==> config.mk <==
export PLATFORM = asap7
export DESIGN_NAME = hus_mixout_flat
export DESIGN_NICKNAME = d
export VERILOG_FILES = /design/src/rtl/hus_pkg.sv /design/src/rtl/hus_mixout_if.sv /design/src/rtl/hus_dac_ser.sv /design/src/rtl/hus_mixout.sv /design/src/flat_wrapper.sv
export SDC_FILE = /design/constraint.sdc
export NUM_CORES = 1
export LEC_CHECK = 0
export BUFFER_PORTS_ARGS = -buffer_cell BUFx2_ASAP7_75t_R
export CORE_ASPECT_RATIO = 0.75
export CORE_MARGIN = 3
export CORE_UTILIZATION = 50
export CORNER = WC
export DETAILED_ROUTE_END_ITERATION = 8
export GPL_ROUTABILITY_DRIVEN = 0
export GPL_TIMING_DRIVEN = 0
export PLACE_DENSITY = 0.78
export SETUP_SLACK_MARGIN = 50.0
export SLEW_MARGIN = 10
export SYNTH_ARGS = -nofsm -noshare
export SYNTH_HDL_FRONTEND = slang
export SYNTH_SLANG_ARGS = --single-unit
==> constraint.sdc <==
# times in ps, capacitances in fF
create_clock -name clk -period 1685 [get_ports clk]
set_input_delay 84.25 -clock clk [delete_from_list [all_inputs] [get_ports clk]]
set_output_delay 84.25 -clock clk [all_outputs]
set_load 3 [all_outputs]
==> src/rtl/hus_pkg.sv <==
// Shared types, defaults and saturation helpers for the HUS mixer output stage.
package hus_pkg;

    localparam int SMP_W_DEF    = 16;
    localparam int VOL_W_DEF    = 6;
    localparam int ACC_W_DEF    = 28;
    localparam int SHIFT_DEF    = 6;
    localparam int BCLK_DIV_DEF = 8;

    typedef enum logic [1:0] {
        ST_IDLE  = 2'd0,
        ST_RUN   = 2'd1,
        ST_RIGHT = 2'd2,
        ST_LATCH = 2'd3
    } mix_state_e;

    function automatic logic signed [15:0] sat16(input logic signed [31:0] v);
        if (v > 32'sd32767)
            return 16'sh7FFF;
        else if (v < -32'sd32768)
            return 16'sh8000;
        else
            return v[15:0];
    endfunction

    function automatic logic sat16_hit(input logic signed [31:0] v);
        return (v > 32'sd32767) || (v < -32'sd32768);
    endfunction

endpackage

==> src/rtl/hus_mixout_if.sv <==
// Channel handshake from the HUS mixer MATH phase into hus_mixout.
interface hus_mixout_if #(
    parameter int SMP_W = hus_pkg::SMP_W_DEF,
    parameter int VOL_W = hus_pkg::VOL_W_DEF
);
    logic                    in_vld;
    logic                    in_rdy;
    logic                    in_last;
    logic signed [SMP_W-1:0] in_smp;
    logic [VOL_W-1:0]        in_vol_l;
    logic [VOL_W-1:0]        in_vol_r;

    modport master (output in_vld, output in_last, output in_smp,
                    output in_vol_l, output in_vol_r, input in_rdy);
    modport slave  (input in_vld, input in_last, input in_smp,
                    input in_vol_l, input in_vol_r, output in_rdy);
endinterface

==> src/rtl/hus_dac_ser.sv <==
// Stereo DAC serializer: on each audio strobe shifts {left,right} out MSB first, 32 bclk periods.
module hus_dac_ser #(
    parameter int BCLK_DIV = hus_pkg::BCLK_DIV_DEF
) (
    input  logic        clk,
    input  logic        reset,
    input  logic        au_stb,
    input  logic [15:0] load_l,
    input  logic [15:0] load_r,
    output logic        dac_bclk,
    output logic        dac_lrck,
    output logic        dac_sdata
);
    localparam int BSH   = $clog2(BCLK_DIV);
    // 32 bits x 2 half-periods x BCLK_DIV clocks; the top 5 bits are the bit index
    localparam int CNT_W = BSH + 6;

    logic [CNT_W-1:0] cnt_q, cnt_d;
    logic             act_q, act_d;
    logic [31:0]      shr_q, shr_d;
    logic [4:0]       bit_idx;

    always_comb begin
        cnt_d = cnt_q;
        act_d = act_q;
        shr_d = shr_q;
        if (au_stb) begin
            cnt_d = '0;
            act_d = 1'b1;
            shr_d = {load_l, load_r};
        end else if (act_q) begin
            cnt_d = cnt_q + 1'b1;
            if (&cnt_q)
                act_d = 1'b0;
        end
    end

    always_ff @(posedge clk) begin
        if (reset) begin
            cnt_q <= '0;
            act_q <= 1'b0;
            shr_q <= '0;
        end else begin
            cnt_q <= cnt_d;
            act_q <= act_d;
            shr_q <= shr_d;
        end
    end

    assign bit_idx   = cnt_q[CNT_W-1 -: 5];
    assign dac_bclk  = act_q & cnt_q[BSH];
    assign dac_lrck  = ~act_q | ~bit_idx[4];
    assign dac_sdata = act_q & shr_q[5'd31 - bit_idx];

endmodule

==> src/rtl/hus_mixout.sv <==
// HUS mixer output stage: accumulates L/R over a frame, saturates, latches and serializes to the DAC.
// Optional sticky clip flag enabled by defining HUS_MIXOUT_CLIP_EN.
module hus_mixout
    import hus_pkg::*;
#(
    parameter int SMP_W    = SMP_W_DEF,
    parameter int VOL_W    = VOL_W_DEF,
    parameter int ACC_W    = ACC_W_DEF,
    parameter int SHIFT    = SHIFT_DEF,
    parameter int BCLK_DIV = BCLK_DIV_DEF
) (
    input  logic         clk,
    input  logic         reset,
    input  logic         au_stb,
    input  logic         frame_start,
    hus_mixout_if.slave  in_if,
    output logic         frame_done,
    output logic         dac_bclk,
    output logic         dac_lrck,
    output logic         dac_sdata,
    output logic         clip
);
    localparam int PROD_W = SMP_W + VOL_W + 1;

    mix_state_e              state_q, state_d;
    logic                    in_rdy_q, in_rdy_d;
    logic                    frame_done_q, frame_done_d;
    logic signed [ACC_W-1:0] acc_l_q, acc_l_d, acc_r_q, acc_r_d;
    logic signed [SMP_W-1:0] smp_q, smp_d;
    logic [VOL_W-1:0]        vol_r_q, vol_r_d;
    logic                    last_q, last_d;
    logic signed [15:0]      out_l_q, out_l_d, out_r_q, out_r_d;

    logic signed [SMP_W-1:0]  mul_smp;
    logic [VOL_W-1:0]         mul_vol;
    logic signed [PROD_W-1:0] prod;
    logic signed [ACC_W-1:0]  prod_ext;
    logic signed [ACC_W-1:0]  sh_l, sh_r;
    logic signed [31:0]       wide_l, wide_r;
    logic                     accept;

    // One multiplier: left product in ST_RUN from the bus, right product in ST_RIGHT from the capture
    always_comb begin
        if (state_q == ST_RUN) begin
            mul_smp = in_if.in_smp;
            mul_vol = in_if.in_vol_l;
        end else begin
            mul_smp = smp_q;
            mul_vol = vol_r_q;
        end
        prod     = mul_smp * $signed({1'b0, mul_vol});
        prod_ext = ACC_W'(prod);
        sh_l     = acc_l_q >>> SHIFT;
        sh_r     = acc_r_q >>> SHIFT;
        wide_l   = 32'(sh_l);
        wide_r   = 32'(sh_r);
    end

    assign accept = (state_q == ST_RUN) && in_rdy_q && in_if.in_vld;

`ifdef HUS_MIXOUT_CLIP_EN
    logic clip_q, clip_d;
`endif

    always_comb begin
        state_d      = state_q;
        in_rdy_d     = in_rdy_q;
        frame_done_d = 1'b0;
        acc_l_d      = acc_l_q;
        acc_r_d      = acc_r_q;
        smp_d        = smp_q;
        vol_r_d      = vol_r_q;
        last_d       = last_q;
        out_l_d      = out_l_q;
        out_r_d      = out_r_q;
`ifdef HUS_MIXOUT_CLIP_EN
        clip_d       = clip_q;
`endif
        case (state_q)
            ST_IDLE: in_rdy_d = 1'b0;
            ST_RUN: begin
                if (accept) begin
                    acc_l_d  = acc_l_q + prod_ext;
                    smp_d    = in_if.in_smp;
                    vol_r_d  = in_if.in_vol_r;
                    last_d   = in_if.in_last;
                    state_d  = ST_RIGHT;
                    in_rdy_d = 1'b0;
                end
            end
            ST_RIGHT: begin
                acc_r_d  = acc_r_q + prod_ext;
                state_d  = last_q ? ST_LATCH : ST_RUN;
                in_rdy_d = ~last_q;
            end
            ST_LATCH: begin
                out_l_d      = sat16(wide_l);
                out_r_d      = sat16(wide_r);
                frame_done_d = 1'b1;
                state_d      = ST_IDLE;
                in_rdy_d     = 1'b0;
`ifdef HUS_MIXOUT_CLIP_EN
                clip_d = clip_q | sat16_hit(wide_l) | sat16_hit(wide_r);
`endif
            end
            default: begin
                state_d  = ST_IDLE;
                in_rdy_d = 1'b0;
            end
        endcase
        // A new frame wins over everything, including a pending latch
        if (frame_start) begin
            acc_l_d      = '0;
            acc_r_d      = '0;
            state_d      = ST_RUN;
            in_rdy_d     = 1'b1;
            frame_done_d = 1'b0;
            out_l_d      = out_l_q;
            out_r_d      = out_r_q;
`ifdef HUS_MIXOUT_CLIP_EN
            clip_d       = clip_q;
`endif
        end
    end

    always_ff @(posedge clk) begin
        if (reset) begin
            state_q      <= ST_IDLE;
            in_rdy_q     <= 1'b0;
            frame_done_q <= 1'b0;
            acc_l_q      <= '0;
            acc_r_q      <= '0;
            smp_q        <= '0;
            vol_r_q      <= '0;
            last_q       <= 1'b0;
            out_l_q      <= '0;
            out_r_q      <= '0;
        end else begin
            state_q      <= state_d;
            in_rdy_q     <= in_rdy_d;
            frame_done_q <= frame_done_d;
            acc_l_q      <= acc_l_d;
            acc_r_q      <= acc_r_d;
            smp_q        <= smp_d;
            vol_r_q      <= vol_r_d;
            last_q       <= last_d;
            out_l_q      <= out_l_d;
            out_r_q      <= out_r_d;
        end
    end

`ifdef HUS_MIXOUT_CLIP_EN
    always_ff @(posedge clk) begin
        if (reset) clip_q <= 1'b0;
        else       clip_q <= clip_d;
    end
    assign clip = clip_q;
`else
    assign clip = 1'b0;
`endif

    assign in_if.in_rdy = in_rdy_q;
    assign frame_done   = frame_done_q;

    hus_dac_ser #(.BCLK_DIV(BCLK_DIV)) u_ser (
        .clk       (clk),
        .reset     (reset),
        .au_stb    (au_stb),
        .load_l    (out_l_q),
        .load_r    (out_r_q),
        .dac_bclk  (dac_bclk),
        .dac_lrck  (dac_lrck),
        .dac_sdata (dac_sdata)
    );

endmodule

==> src/flat_wrapper.sv <==
// flat-port wrapper written by rule: the top's interface ports become plain ports
module hus_mixout_flat import hus_pkg::*;
#(
    parameter int SMP_W    = SMP_W_DEF,
    parameter int VOL_W    = VOL_W_DEF,
    parameter int ACC_W    = ACC_W_DEF,
    parameter int SHIFT    = SHIFT_DEF,
    parameter int BCLK_DIV = BCLK_DIV_DEF
)
  (clk, reset, au_stb, frame_start, frame_done, dac_bclk, dac_lrck, dac_sdata, clip, in_if_in_vld, in_if_in_last, in_if_in_smp, in_if_in_vol_l, in_if_in_vol_r, in_if_in_rdy);
  hus_mixout_if #(.SMP_W(SMP_W), .VOL_W(VOL_W)) in_if_i ();
  input  logic clk;
  input  logic reset;
  input  logic au_stb;
  input  logic frame_start;
  output logic frame_done;
  output logic dac_bclk;
  output logic dac_lrck;
  output logic dac_sdata;
  output logic clip;
  input wire logic [$bits(in_if_i.in_vld)-1:0] in_if_in_vld;
  input wire logic [$bits(in_if_i.in_last)-1:0] in_if_in_last;
  input wire logic [$bits(in_if_i.in_smp)-1:0] in_if_in_smp;
  input wire logic [$bits(in_if_i.in_vol_l)-1:0] in_if_in_vol_l;
  input wire logic [$bits(in_if_i.in_vol_r)-1:0] in_if_in_vol_r;
  output wire logic [$bits(in_if_i.in_rdy)-1:0] in_if_in_rdy;
  assign in_if_i.in_vld = in_if_in_vld;
  assign in_if_i.in_last = in_if_in_last;
  assign in_if_i.in_smp = in_if_in_smp;
  assign in_if_i.in_vol_l = in_if_in_vol_l;
  assign in_if_i.in_vol_r = in_if_in_vol_r;
  assign in_if_in_rdy = in_if_i.in_rdy;
  hus_mixout #(.SMP_W(SMP_W), .VOL_W(VOL_W), .ACC_W(ACC_W), .SHIFT(SHIFT), .BCLK_DIV(BCLK_DIV)) u_core (.clk(clk), .reset(reset), .au_stb(au_stb), .frame_start(frame_start), .in_if(in_if_i), .frame_done(frame_done), .dac_bclk(dac_bclk), .dac_lrck(dac_lrck), .dac_sdata(dac_sdata), .clip(clip));
endmodule
==> summary.log, run 1 <==
[yosys] count of cell types in the netlist 52
[finish] area of combinational cells with multiple inputs 144.7 um^2
[sta] hold violation count in the final report 0
[placed_design] post-detailed-placement cell area 219.0 um^2
[worst_setup_path] reg2reg end u_core.acc_r_q[25]
[drt] Routed Antenna Nets 0
[yosys] Most used DFF post-synth DFFHQNx1
[worst_setup_path] crit-path max FO 10
[yosys] cell count after synthesis 1798
[drt] total length of routed wires 4875 um
[worst_setup_path] worst stage delay on the critical path 90 ps
[yosys] proportion of synthesized flip-flops having asynchronous set or reset 0%
[clock_network] H-Tree Level Count 4
[worst_setup_path] slack of the worst reg-to-reg path 90 ps
[power_and_ir_drop] pwr/cell area 1450 mW/mm^2
[drt] total vias in the final route 16170
[clock_network] Root Buffer BUFx8
[placed_design] HPWL after DPL 3849 um
[clock_network] number of clock buffers inserted by TritonCTS 17
[outcome] outcome complete, no violations
[grt] number of global-route vias before repair 14400
[worst_setup_path] Crit path required time 1790 ps
[grt] global route overflow 0
[floorplanning] cell row count 65
[floorplanning] IO Count 40
[sta] final number of max-transition violations 0
[worst_setup_path] WS Path Type reg2reg
[hold_path] class of the tightest hold or removal check in2reg
[finish] Total Nets Final 1998
[finish] design area 231.4 um^2
[yosys] Synthesis Warnings 1
[power_and_ir_drop] leak pwr 3.154 uW
[run] Maximum Capacitance Violations 0
[floorplanning] horizontal extent of the die 29.80 um
[grt] pin count of the biggest net entering global routing 17
[drt] first-iteration detailed-routing DRC count 393
[floorplanning] full die area 710.7 um^2
[sta] Max-slew headroom 26.07%
[finish] # fillers 2031
[yosys] most frequent cells after synthesis INVx1 (192), BUFx2 (173), DFFHQNx1 (157)
[yosys] Post-Synthesis Cell Area 212.4 um^2
[floorplanning] Core Box Area 417.0 um^2
[yosys] sequential fraction of the synthesis area 21.55%
[yosys] top post-synthesis cells by area DFFHQNx1 (22%), XNOR2x2 (7.4%), FAx1 (6.8%)
[yosys] post-synth top area cell DFFHQNx1
[sta] Layout Skew 18.02 ps
[yosys] post-synthesis sequential element count 157
[floorplanning] die height 23.85 um
[worst_setup_path] cell count of the worst reg-to-reg path 34
[yosys] synthesized net count 1903
[yosys] most instantiated library cell after synthesis INVx1
[finish] final core utilization 55.50%
[drt] 1st-pass router iterations 4
[sta] final worst path period share 94.63%
[sta] clock period minus final worst setup slack 1595 ps
[hold_path] Worst Hold End u_core.out_l_q[0]
[grt] wire length of the first global-routing pass 7568 um
[finish] fraction of final layout cells sized beyond drive strength 1 45.28%
[worst_setup_path] Most common cell on crit path FAx1
[sta] slew of the pin with the lowest slew margin 236.6 ps
[grt] GRT Total Usage 8.147%
[power_and_ir_drop] largest voltage drop on the vdd net 0.8099 mV
[yosys] mean cell area of the mapped netlist 0.1181 um^2
[clock_network] number of sinks on the clock net 157
[clock_network] clock buffer depth 2
[clock_network] CTS tree done
[drt] average wire length per cell after detail routing 2.394 um
[hold_path] Worst Hold Path Cells 2
[finish] area taken by flip-flops and latches 45.78 um^2
[drt] via density per instance 7.940
[worst_setup_path] critical path capture point type register
[sta] setup repair after global routing missed its margin false
[worst_setup_path] Slowest cell on crit path DFFHQNx1
[clock_network] clock edge transition at the registers on the reported setup and hold paths 21 ps
[clock_network] clock insertion delay at the later pin of the skew report 123 ps
[clock_network] hold buffers post-CTS 0
[sta] Max Fclk 627.1 MHz
[power_and_ir_drop] total power 335.6 uW
[placed_design] IO Port Bufs 36
[floorplanning] starting density of the core 50.94%
[worst_setup_path] CP Launch Type register
[yosys] Yosys top cell area share 21.55%
[sta] count of final setup violators 0
[worst_setup_path] Reg2Reg Launch Point u_core.state_q[0]
[finish] area overhead of the layout relative to synthesis 8.957%
[drt] drc violations 0
[worst_setup_path] Crit path arrival time 1700 ps
[finish] Ant. Diodes 0
[hold_path] start point of the worst hold path reset
how the worst max path moves through the flow:
| stage | start | depth (start not counted) | slack [ps] | endpoint |
|---|---|---|---|---|
| 4_1_cts | u_core.state_q[0] | 31 | 49 | u_core.acc_r_q[23] |
| 6_report | u_core.state_q[0] | 34 | 90 | u_core.acc_r_q[25] |
| 3_5_place_dp | u_core.state_q[1] | 32 | -74 | u_core.acc_r_q[23] |
| 5_1_grt | u_core.state_q[0] | 34 | 45 | u_core.acc_r_q[27] |
| 2_1_floorplan | u_core.state_q[1] | 32 | 50 | u_core.acc_r_q[25] |
| 3_3_place_gp | u_core.state_q[1] | 32 | -71 | u_core.acc_r_q[25] |
state kept, by name, indices dropped and copies added, names as in the netlist:
register / count
u_core.u_ser.cnt_q: 9
u_core.in_if.in_rdy: 1
u_core.vol_r_q: 6
u_core.state_q: 2
u_core.smp_q: 16
u_core.out_r_q: 16
u_core.u_ser.act_q: 1
u_core.last_q: 1
u_core.frame_done: 1
u_core.acc_l_q: 28
u_core.acc_r_q: 28
u_core.u_ser.shr_q: 32
u_core.out_l_q: 16
where the power goes:
part	switching, uW	internal, uW	total (uW)
Clock	43.6	68.0	112
Sequential	1.11	89.0	90.6
Combinational	70.4	60.3	133
logic make-up after synthesis:
family	count (synthesis)	share of synthesized area, %
other cells	1	0.02059
compound gates	399	21.85
simple gates	622	26.60
xor+xnor	139	10.52
fa+ha+maj	108	9.108
buf+inv	372	10.34
flops	157	21.55
routing by layer:
metal  global-route usage [%]  routed length (um)  vias up
M1                          -                   -     6002
M2                      20.36                1854     8878
M3                      15.06                2179     1236
M4                      3.153                 795       49
M5                     0.9096                  45        0
M6                          0                   0        0
M7                          0                   0        -
layout by cell type, fill, tap and decap left out, types with 8 or more instances in the layout:
cell | netlist | layout
AOI211x1 | 8 | 8
INVx1 | 192 | 192
NAND2x1 | 154 | 154
AND4x1 | 24 | 23
OA211x2 | 110 | 110
OR3x1 | 78 | 78
XNOR2x2 | 98 | 98
XOR2x2 | 37 | 37
BUFx3 | 3 | 11
FAx1 | 71 | 71
AND3x1 | 88 | 88
OR2x2 | 50 | 50
AND2x2 | 116 | 116
AO21x1 | 81 | 78
NOR2x1 | 66 | 65
AO211x2 | 8 | 8
OR5x1 | 9 | 9
DFFHQNx1 | 157 | 157
OR4x1 | 17 | 17
BUFx6f | 2 | 8
AOI21x1 | 19 | 19
MAJx2 | 37 | 37
BUFx2 | 173 | 234
OAI21x1 | 43 | 43
OA21x2 | 88 | 88
BUFx16f | 0 | 16
worst max-delay path, delay by kind of cell, from the launching register on:
family,cells,cell delay [ps]
AO/OA/AOI/OAI,9,351
AND/OR/NAND/NOR,10,378
buffers and inverters,7,207
adder cells (fa/ha/maj),5,340
flip-flops,1,90
XOR/XNOR,3,203
what timing repair did:
| item | CTS | global route |
|---|---|---|
| resized for setup | 3 | 16 |
| endpoints found under the setup margin | 21 | 21 |
| endpoints found under the hold margin | 0 | 0 |
| gates cloned | 0 | 0 |
| setup buffers | 15 | 25 |
| pin swaps | 9 | 27 |
area by class of cell:
cell class	instances	area share (%)
buffer	179	6.022
clock buffer	21	2.753
clock inverter	11	1.109
inverter	193	3.692
multi-input combinational	1268	62.54
sequential	157	19.78
tap	130	1.638
tie	1	0.01890
timing repair buffer	76	2.451
stage by stage:
step                worst slack [ps]  TNS, ps  hold WS [ps]  instances
detailed placement            -74.20   -326.8         103.3       1964
CTS                            49.12        0         10.09       2011
global placement              -71.24   -294.8         101.7       1964
floorplan                      50.35        0         98.85       1798
global route                   44.84        0         7.089       2036
finish                         90.41        0         12.16       2036
(Power assumes the default switching activity.)
==> inputs of run 2 (changes only) <==
--- a/config.mk
+++ b/config.mk
@@ -5,15 +5,16 @@
 export SDC_FILE = /design/constraint.sdc
 export NUM_CORES = 1
 export LEC_CHECK = 0
+export ABC_AREA = 1
 export BUFFER_PORTS_ARGS = -buffer_cell BUFx2_ASAP7_75t_R
 export CORE_ASPECT_RATIO = 0.75
 export CORE_MARGIN = 3
-export CORE_UTILIZATION = 50
+export CORE_UTILIZATION = 54
 export CORNER = WC
 export DETAILED_ROUTE_END_ITERATION = 8
 export GPL_ROUTABILITY_DRIVEN = 0
 export GPL_TIMING_DRIVEN = 0
-export PLACE_DENSITY = 0.78
+export PLACE_DENSITY = 0.82
 export SETUP_SLACK_MARGIN = 50.0
 export SLEW_MARGIN = 10
 export SYNTH_ARGS = -nofsm -noshare
==> run 2 against run 1 <==
Hold slack worse by 7.6 ps. Total power decreased by 17%. Utilization grew 3.2 points. Largest cell class unchanged. Sequential share of layout area decreased by 0.42 points. Clock-buffer cell count increased by 5. Routed wire length down 3.5%. Clock skew down 5.0 ps. Critical endpoint is now u_core.acc_l_q[27]. Setup slack gained 9.2 ps. Fmax rose by 0.58%. Synthesized area is 4.3% higher.
==> summary.log, run 2 <==
[outcome] outcome complete, no violations
[grt] global route overflow 0
[finish] area taken by flip-flops and latches 45.78 um^2
[floorplanning] full die area 691.7 um^2
[clock_network] number of sinks on the clock net 157
[clock_network] H-Tree Level Count 4
[clock_network] hold buffers post-CTS 0
[finish] area of combinational cells with multiple inputs 153.2 um^2
[worst_setup_path] WS Path Type reg2reg
[worst_setup_path] crit-path max FO 10
[drt] M3 Wirelength 2207 um
[yosys] Most used DFF post-synth DFFHQNx1
[finish] Ant. Diodes 0
[drt] first-iteration detailed-routing DRC count 270
[power_and_ir_drop] Reg power frac 32.8%
[power_and_ir_drop] clock network fraction of total power 37.9%
[yosys] top post-synthesis cells by area DFFHQNx1 (21%), AOI21x1 (11%), OAI21x1 (7.1%)
[grt] GRT Total Usage 8.164%
[yosys] most frequent cells after synthesis INVx1 (309), AOI21x1 (200), NAND2x1 (173)
[drt] 1st-pass router iterations 4
[yosys] cell count after synthesis 1951
[power_and_ir_drop] pwr/cell area 1172 mW/mm^2
[finish] Total Nets Final 2126
[sta] clock period minus final worst setup slack 1585 ps
[finish] Top reg by flops u_core.u_ser.shr_q
[yosys] most instantiated library cell after synthesis INVx1
[grt] pin count of the biggest net entering global routing 17
[power_and_ir_drop] leak pwr 3.170 uW
[worst_setup_path] Slowest cell on crit path FAx1
[power_and_ir_drop] switching power 87.17 uW
[sta] setup repair after global routing missed its margin false
[sta] hold violation count in the final report 0
[power_and_ir_drop] logic gate share of total power 29.3%
[clock_network] clock buffer depth 2
[finish] # fillers 1998
[yosys] post-synth top area cell DFFHQNx1
[worst_setup_path] CP Launch Type register
[drt] via density per instance 7.496
[drt] Routed Antenna Nets 0
[finish] flip-flop count of the largest register after layout 32
[finish] commonest cells after routing, fill and taps aside INVx1 (309), AOI21x1 (200), NAND2x1 (173)
[clock_network] number of clock buffers inserted by TritonCTS 17
[sta] slew of the pin with the lowest slew margin 190.4 ps
[yosys] sequential fraction of the synthesis area 20.67%
[grt] wire length of the first global-routing pass 7476 um
[placed_design] setup slack at placement 60.79 ps
[worst_setup_path] critical path capture point type register
[yosys] proportion of synthesized flip-flops having asynchronous set or reset 0%
[yosys] count of cell types in the netlist 39
[yosys] mean cell area of the mapped netlist 0.1135 um^2
[clock_network] clock edge transition at the registers on the reported setup and hold paths 20 ps
[power_and_ir_drop] total power 277.2 uW
[finish] most common library cell in the layout ignoring fill and taps INVx1
[worst_setup_path] Crit path arrival time 1677 ps
[worst_setup_path] cell count of the worst reg-to-reg path 32
[drt] M2 Wirelength 1837 um
[drt] drc violations 0
[sta] final total negative setup slack 0 ps
[floorplanning] starting density of the core 54.95%
[drt] total vias in the final route 16200
[hold_path] Worst Hold Path Cells 2
[placed_design] HPWL after DPL 3982 um
[floorplanning] horizontal extent of the die 29.39 um
[sta] Max Fclk 630.8 MHz
[finish] area overhead of the layout relative to synthesis 6.767%
[finish] fraction of final layout cells sized beyond drive strength 1 29.02%
[sta] Max-slew headroom 40.51%
[finish] largest registers in the final layout u_core.u_ser.shr_q x32, u_core.acc_l_q x28, u_core.acc_r_q x28
[drt] average wire length per cell after detail routing 2.176 um
[yosys] Yosys top cell area share 20.67%
[yosys] post-synthesis sequential element count 157
[clock_network] clock insertion delay at the later pin of the skew report 117 ps
[clock_network] Root Buffer BUFx8
[power_and_ir_drop] Sw Share 31.44%
[floorplanning] cell row count 64
[floorplanning] IO Count 40
[floorplanning] Core Box Area 403.1 um^2
[placed_design] IO Port Bufs 37
[worst_setup_path] Crit path required time 1776 ps
[drt] Routed M4 length 545 um
[yosys] synthesized net count 2056
[worst_setup_path] worst stage delay on the critical path 114 ps
[drt] total length of routed wires 4703 um
[yosys] Post-Synthesis Cell Area 221.5 um^2
[sta] final worst path period share 94.09%
[power_and_ir_drop] largest voltage drop on the vdd net 0.8487 mV
[hold_path] class of the tightest hold or removal check in2reg
[power_and_ir_drop] cell internal pwr 186.9 uW
[yosys] Synthesis Warnings 1
[grt] number of global-route vias before repair 15070
[floorplanning] die height 23.54 um
[sta] count of final setup violators 0
[sta] Layout Skew 12.99 ps
[run] Maximum Capacitance Violations 0
[sta] worst path setup slack after routing 99.66 ps
[sta] final number of max-transition violations 0
[clock_network] CTS tree done
[worst_setup_path] Most common cell on crit path INVx1
run 2: changes by cell type in the layout (fill, tap and decap cells not counted), sizes merged, moves of 91 or more:
cell | before | now
INV | 198 | 325
AOI21 | 19 | 200
OAI21 | 43 | 134
OA211 | 110 | 14
XNOR2 | 101 | 9
BUF | 276 | 171
NOR2 | 66 | 179
run 2: kinds of logic after synthesis:
kind of cell / Yosys count / synth area share (%)
AO/OA/AOI/OAI: 628 / 30.62
XOR/XNOR: 88 / 6.378
adder cells (fa/ha/maj): 79 / 7.017
buffers and inverters: 415 / 10.18
flip-flops: 157 / 20.67
other: 1 / 0.01975
AND/OR/NAND/NOR: 583 / 25.12
run 2: critical path: cells and delay by family (launching register included):
kind	cells	cell delay, ps
XOR/XNOR	2	151
flip-flops	1	103
buffers and inverters	10	392
AO/OA/AOI/OAI	5	173
adder cells (fa/ha/maj)	4	305
AND/OR/NAND/NOR	11	416
run 2: layout make-up:
type | count | area share [%]
clock inverters | 5 | 0.3021
repair buffers | 51 | 1.615
inverters | 321 | 6.054
clock buffers | 26 | 2.824
well taps | 128 | 1.578
plain buffers | 94 | 3.483
multi-input cells | 1378 | 64.77
tie cells | 1 | 0.01850
flip-flops and latches | 157 | 19.36
run 2: per-layer routing:
| metal | part of all wire [%] | global-route usage [%] | up-vias |
|---|---|---|---|
| M1 | - | - | 6203 |
| M2 | 39 | 19.80 | 8929 |
| M3 | 47 | 15.74 | 989 |
| M4 | 12 | 2.187 | 78 |
| M5 | 2.4 | 1.778 | 0 |
| M6 | 0 | 0 | 0 |
| M7 | 0 | 0 | - |
run 2: final timing paths:
check / start / endpoint / slack, ps
max: u_core.state_q[0] / u_core.acc_l_q[27] / 100
min: in_if_in_vol_r[5] / u_core.vol_r_q[5] / 5
max reg2reg: u_core.state_q[0] / u_core.acc_l_q[27] / 100
min reg2reg: u_core.out_r_q[6] / u_core.u_ser.shr_q[6] / 72
run 2: per-stage QoR:
stage | util (%) | cells | cell area [um^2] | hold slack [ps]
CTS | 58.38 | 2147 | 235.3 | 1.991
global route | 58.67 | 2161 | 236.5 | 0.07189
detailed placement | 56.54 | 2116 | 227.9 | 78.26
floorplan | - | 1951 | 221.5 | 75.57
global placement | 56.54 | 2116 | 227.9 | 77.59
finish | 58.67 | 2161 | 236.5 | 4.543
run 2: power by group through the flow:
stage          logic [uW]  clock network, uW  registers (uW)
6_report             81.2                105            90.8
5_1_grt              84.6                109            90.8
3_3_place_gp         78.5                  0            93.4
2_1_floorplan        70.5                  0            93.2
3_5_place_dp         79.7                  0            93.4
4_1_cts              79.9                105            90.9
run 2: timing repair:
item / CTS / global route
setup endpoints to repair: 0 / 17
gates resized for setup: 0 / 3
setup buffers: 0 / 14
==> inputs of run 3 (changes only) <==
--- a/config.mk
+++ b/config.mk
@@ -7,6 +7,7 @@
 export LEC_CHECK = 0
 export ABC_AREA = 1
 export BUFFER_PORTS_ARGS = -buffer_cell BUFx2_ASAP7_75t_R
+export CAP_MARGIN = 20
 export CORE_ASPECT_RATIO = 0.75
 export CORE_MARGIN = 3
 export CORE_UTILIZATION = 54
@@ -14,7 +15,7 @@
 export DETAILED_ROUTE_END_ITERATION = 8
 export GPL_ROUTABILITY_DRIVEN = 0
 export GPL_TIMING_DRIVEN = 0
-export PLACE_DENSITY = 0.82
+export PLACE_DENSITY = 0.8
 export SETUP_SLACK_MARGIN = 50.0
 export SLEW_MARGIN = 10
 export SYNTH_ARGS = -nofsm -noshare
==> constraint.sdc (replaced) <==
# times in ps, capacitances in fF
create_clock -name clk -period 1600 [get_ports clk]
set_input_delay 80 -clock clk [delete_from_list [all_inputs] [get_ports clk]]
set_output_delay 80 -clock clk [all_outputs]
set_load 3 [all_outputs]
==> run 3 against run 2 <==
Combinational power up 6.8%. Flip-flop and latch count unchanged. Total power grew 7.5%. Critical path type unchanged. Critical endpoint is now u_core.acc_l_q[25]. Highest routed layer unchanged.
==> summary.log, run 3 (same netlist as run 2, synthesis figures left out) <==
[sta] worst hold slack after final layout 10.44 ps
[finish] largest registers in the final layout u_core.u_ser.shr_q x32, u_core.acc_l_q x28, u_core.acc_r_q x28
[sta] setup repair after global routing missed its margin false
[worst_setup_path] crit-path max FO 10
[hold_path] class of the tightest hold or removal check in2reg
[finish] Top reg by flops u_core.u_ser.shr_q
[sta] Max Fclk 664.7 MHz
[placed_design] IO Port Bufs 37
[grt] global route overflow 0
[outcome] outcome complete, no violations
[power_and_ir_drop] leak pwr 3.207 uW
[worst_setup_path] critical path capture point type register
[worst_setup_path] CP bufs+invs 10
[placed_design] total placed cells including tap cells 2116
[finish] final core utilization 59.17%
[grt] pin count of the biggest net entering global routing 17
[clock_network] Root Buffer BUFx8
[floorplanning] horizontal extent of the die 29.39 um
[placed_design] HPWL after DPL 3938 um
[worst_setup_path] WS Path Type reg2reg
[clock_network] CTS tree done
[clock_network] H-Tree Level Count 4
[clock_network] clock buffer depth 2
[worst_setup_path] worst stage delay on the critical path 119 ps
[drt] total vias in the final route 16290
[finish] non-filler cells, final 2174
[clock_network] number of sinks on the clock net 157
[drt] 1st-pass router iterations 4
[finish] area overhead of the layout relative to synthesis 7.689%
[power_and_ir_drop] pwr/cell area 1250 mW/mm^2
[drt] via density per instance 7.492
[floorplanning] Core Box Area 403.1 um^2
[drt] average wire length per cell after detail routing 2.183 um
[worst_setup_path] Crit path arrival time 1592 ps
[grt] number of global-route vias before repair 14930
[finish] Total Nets Final 2139
[clock_network] clock edge transition at the registers on the reported setup and hold paths 20 ps
[floorplanning] starting density of the core 54.95%
[sta] final worst path period share 94.02%
[sta] slew of the pin with the lowest slew margin 174.0 ps
[sta] final number of max-transition violations 0
[worst_setup_path] Crit path required time 1688 ps
[drt] drc violations 0
[sta] Max-slew headroom 45.63%
[worst_setup_path] top cell family by delay on the critical path compound AO/OA/AOI/OAI gates
[sta] hold violation count in the final report 0
[drt] Routed Antenna Nets 0
[worst_setup_path] slack of the worst reg-to-reg path 96 ps
[floorplanning] cell row count 64
[power_and_ir_drop] largest voltage drop on the vdd net 0.8486 mV
[grt] GRT Total Usage 8.219%
[grt] wire length of the first global-routing pass 7521 um
[run] Maximum Capacitance Violations 0
[drt] first-iteration detailed-routing DRC count 380
[clock_network] number of clock buffers inserted by TritonCTS 17
[clock_network] clock insertion delay at the later pin of the skew report 118 ps
[finish] Ant. Diodes 0
[floorplanning] IO Count 40
[finish] # fillers 1976
[sta] count of final setup violators 0
[worst_setup_path] Slowest cell on crit path FAx1
[floorplanning] die height 23.54 um
[finish] most common library cell in the layout ignoring fill and taps INVx1
[finish] commonest cells after routing, fill and taps aside INVx1 (308), AOI21x1 (200), NAND2x1 (171)
[worst_setup_path] Most common cell on crit path INVx1
[drt] total length of routed wires 4745 um
[floorplanning] full die area 691.7 um^2
[sta] clock period minus final worst setup slack 1504 ps
[finish] flip-flop count of the largest register after layout 32
[worst_setup_path] CP Launch Type register
[sta] Layout Skew 13.52 ps
[finish] fraction of final layout cells sized beyond drive strength 1 30.06%
[run 3: cell count changes in the layout (fill, tap and decap cells not counted), sizes merged]
cell	delta
CKINVDC	+1
BUF	+11
INV	+1
[run 3: repair_timing]
item                       4_1_cts  5_1_grt
pin swaps                        6       14
hold buffers                     4        2
setup endpoints to repair       23       23
hold endpoints to repair         4        2
resized for setup                3       17
setup buffers                    8       13
[run 3: cell type report]
cell class                      count  area [um^2]  share of cell area (%)
Clock buffer                       24        6.809                   2.855
Inverter                          321        14.33                   6.009
Multi-Input combinational cell   1378        153.5                   64.35
Buffer                             94        8.340                   3.496
Clock inverter                      7        1.166                  0.4890
Timing Repair Buffer               64        4.826                   2.023
Sequential cell                   157        45.78                   19.19
Tie cell                            1      0.04374                 0.01834
Tap cell                          128        3.732                   1.565
[run 3: stage by stage]
stage	setup WS, ps	setup TNS (ps)	power (uW)	cell area [um^2]
floorplan	158.2	0	172.3	221.5
CTS	59.75	0	296.3	236.9
detailed placement	-35.98	-178.8	182.1	227.9
finish	95.64	0	298.1	238.5
global placement	2.744	0	180.9	227.9
global route	48.45	0	305.5	238.5
[run 3: path summary, 6_finish.rpt]
path / start / endpoint / cells past startpoint
setup / recovery: u_core.state_q[0] / u_core.acc_l_q[25] / 34
hold / removal: frame_start / u_core.in_if.in_rdy / 2
setup reg to reg: u_core.state_q[0] / u_core.acc_l_q[25] / 34
hold reg to reg: u_core.out_r_q[9] / u_core.u_ser.shr_q[9] / 1
[run 3: per-layer routing]
| metal | wire length (um) | vias to the layer above | GRT usage (%) |
|---|---|---|---|
| M1 | - | 6230 | - |
| M2 | 1904 | 8961 | 20.78 |
| M3 | 2211 | 1031 | 15.58 |
| M4 | 521 | 65 | 1.589 |
| M5 | 107 | 0 | 1.807 |
| M6 | 0 | 0 | 0 |
| M7 | 0 | - | 0 |
[run 3: where the power goes]
part | internal [uW] | switching [uW] | total [uW] | leakage (uW)
registers | 94.0 | 1.19 | 95.6 | 0.404
logic | 33.9 | 50.1 | 86.7 | 2.64
clock network | 73.2 | 42.5 | 116 | 0.160
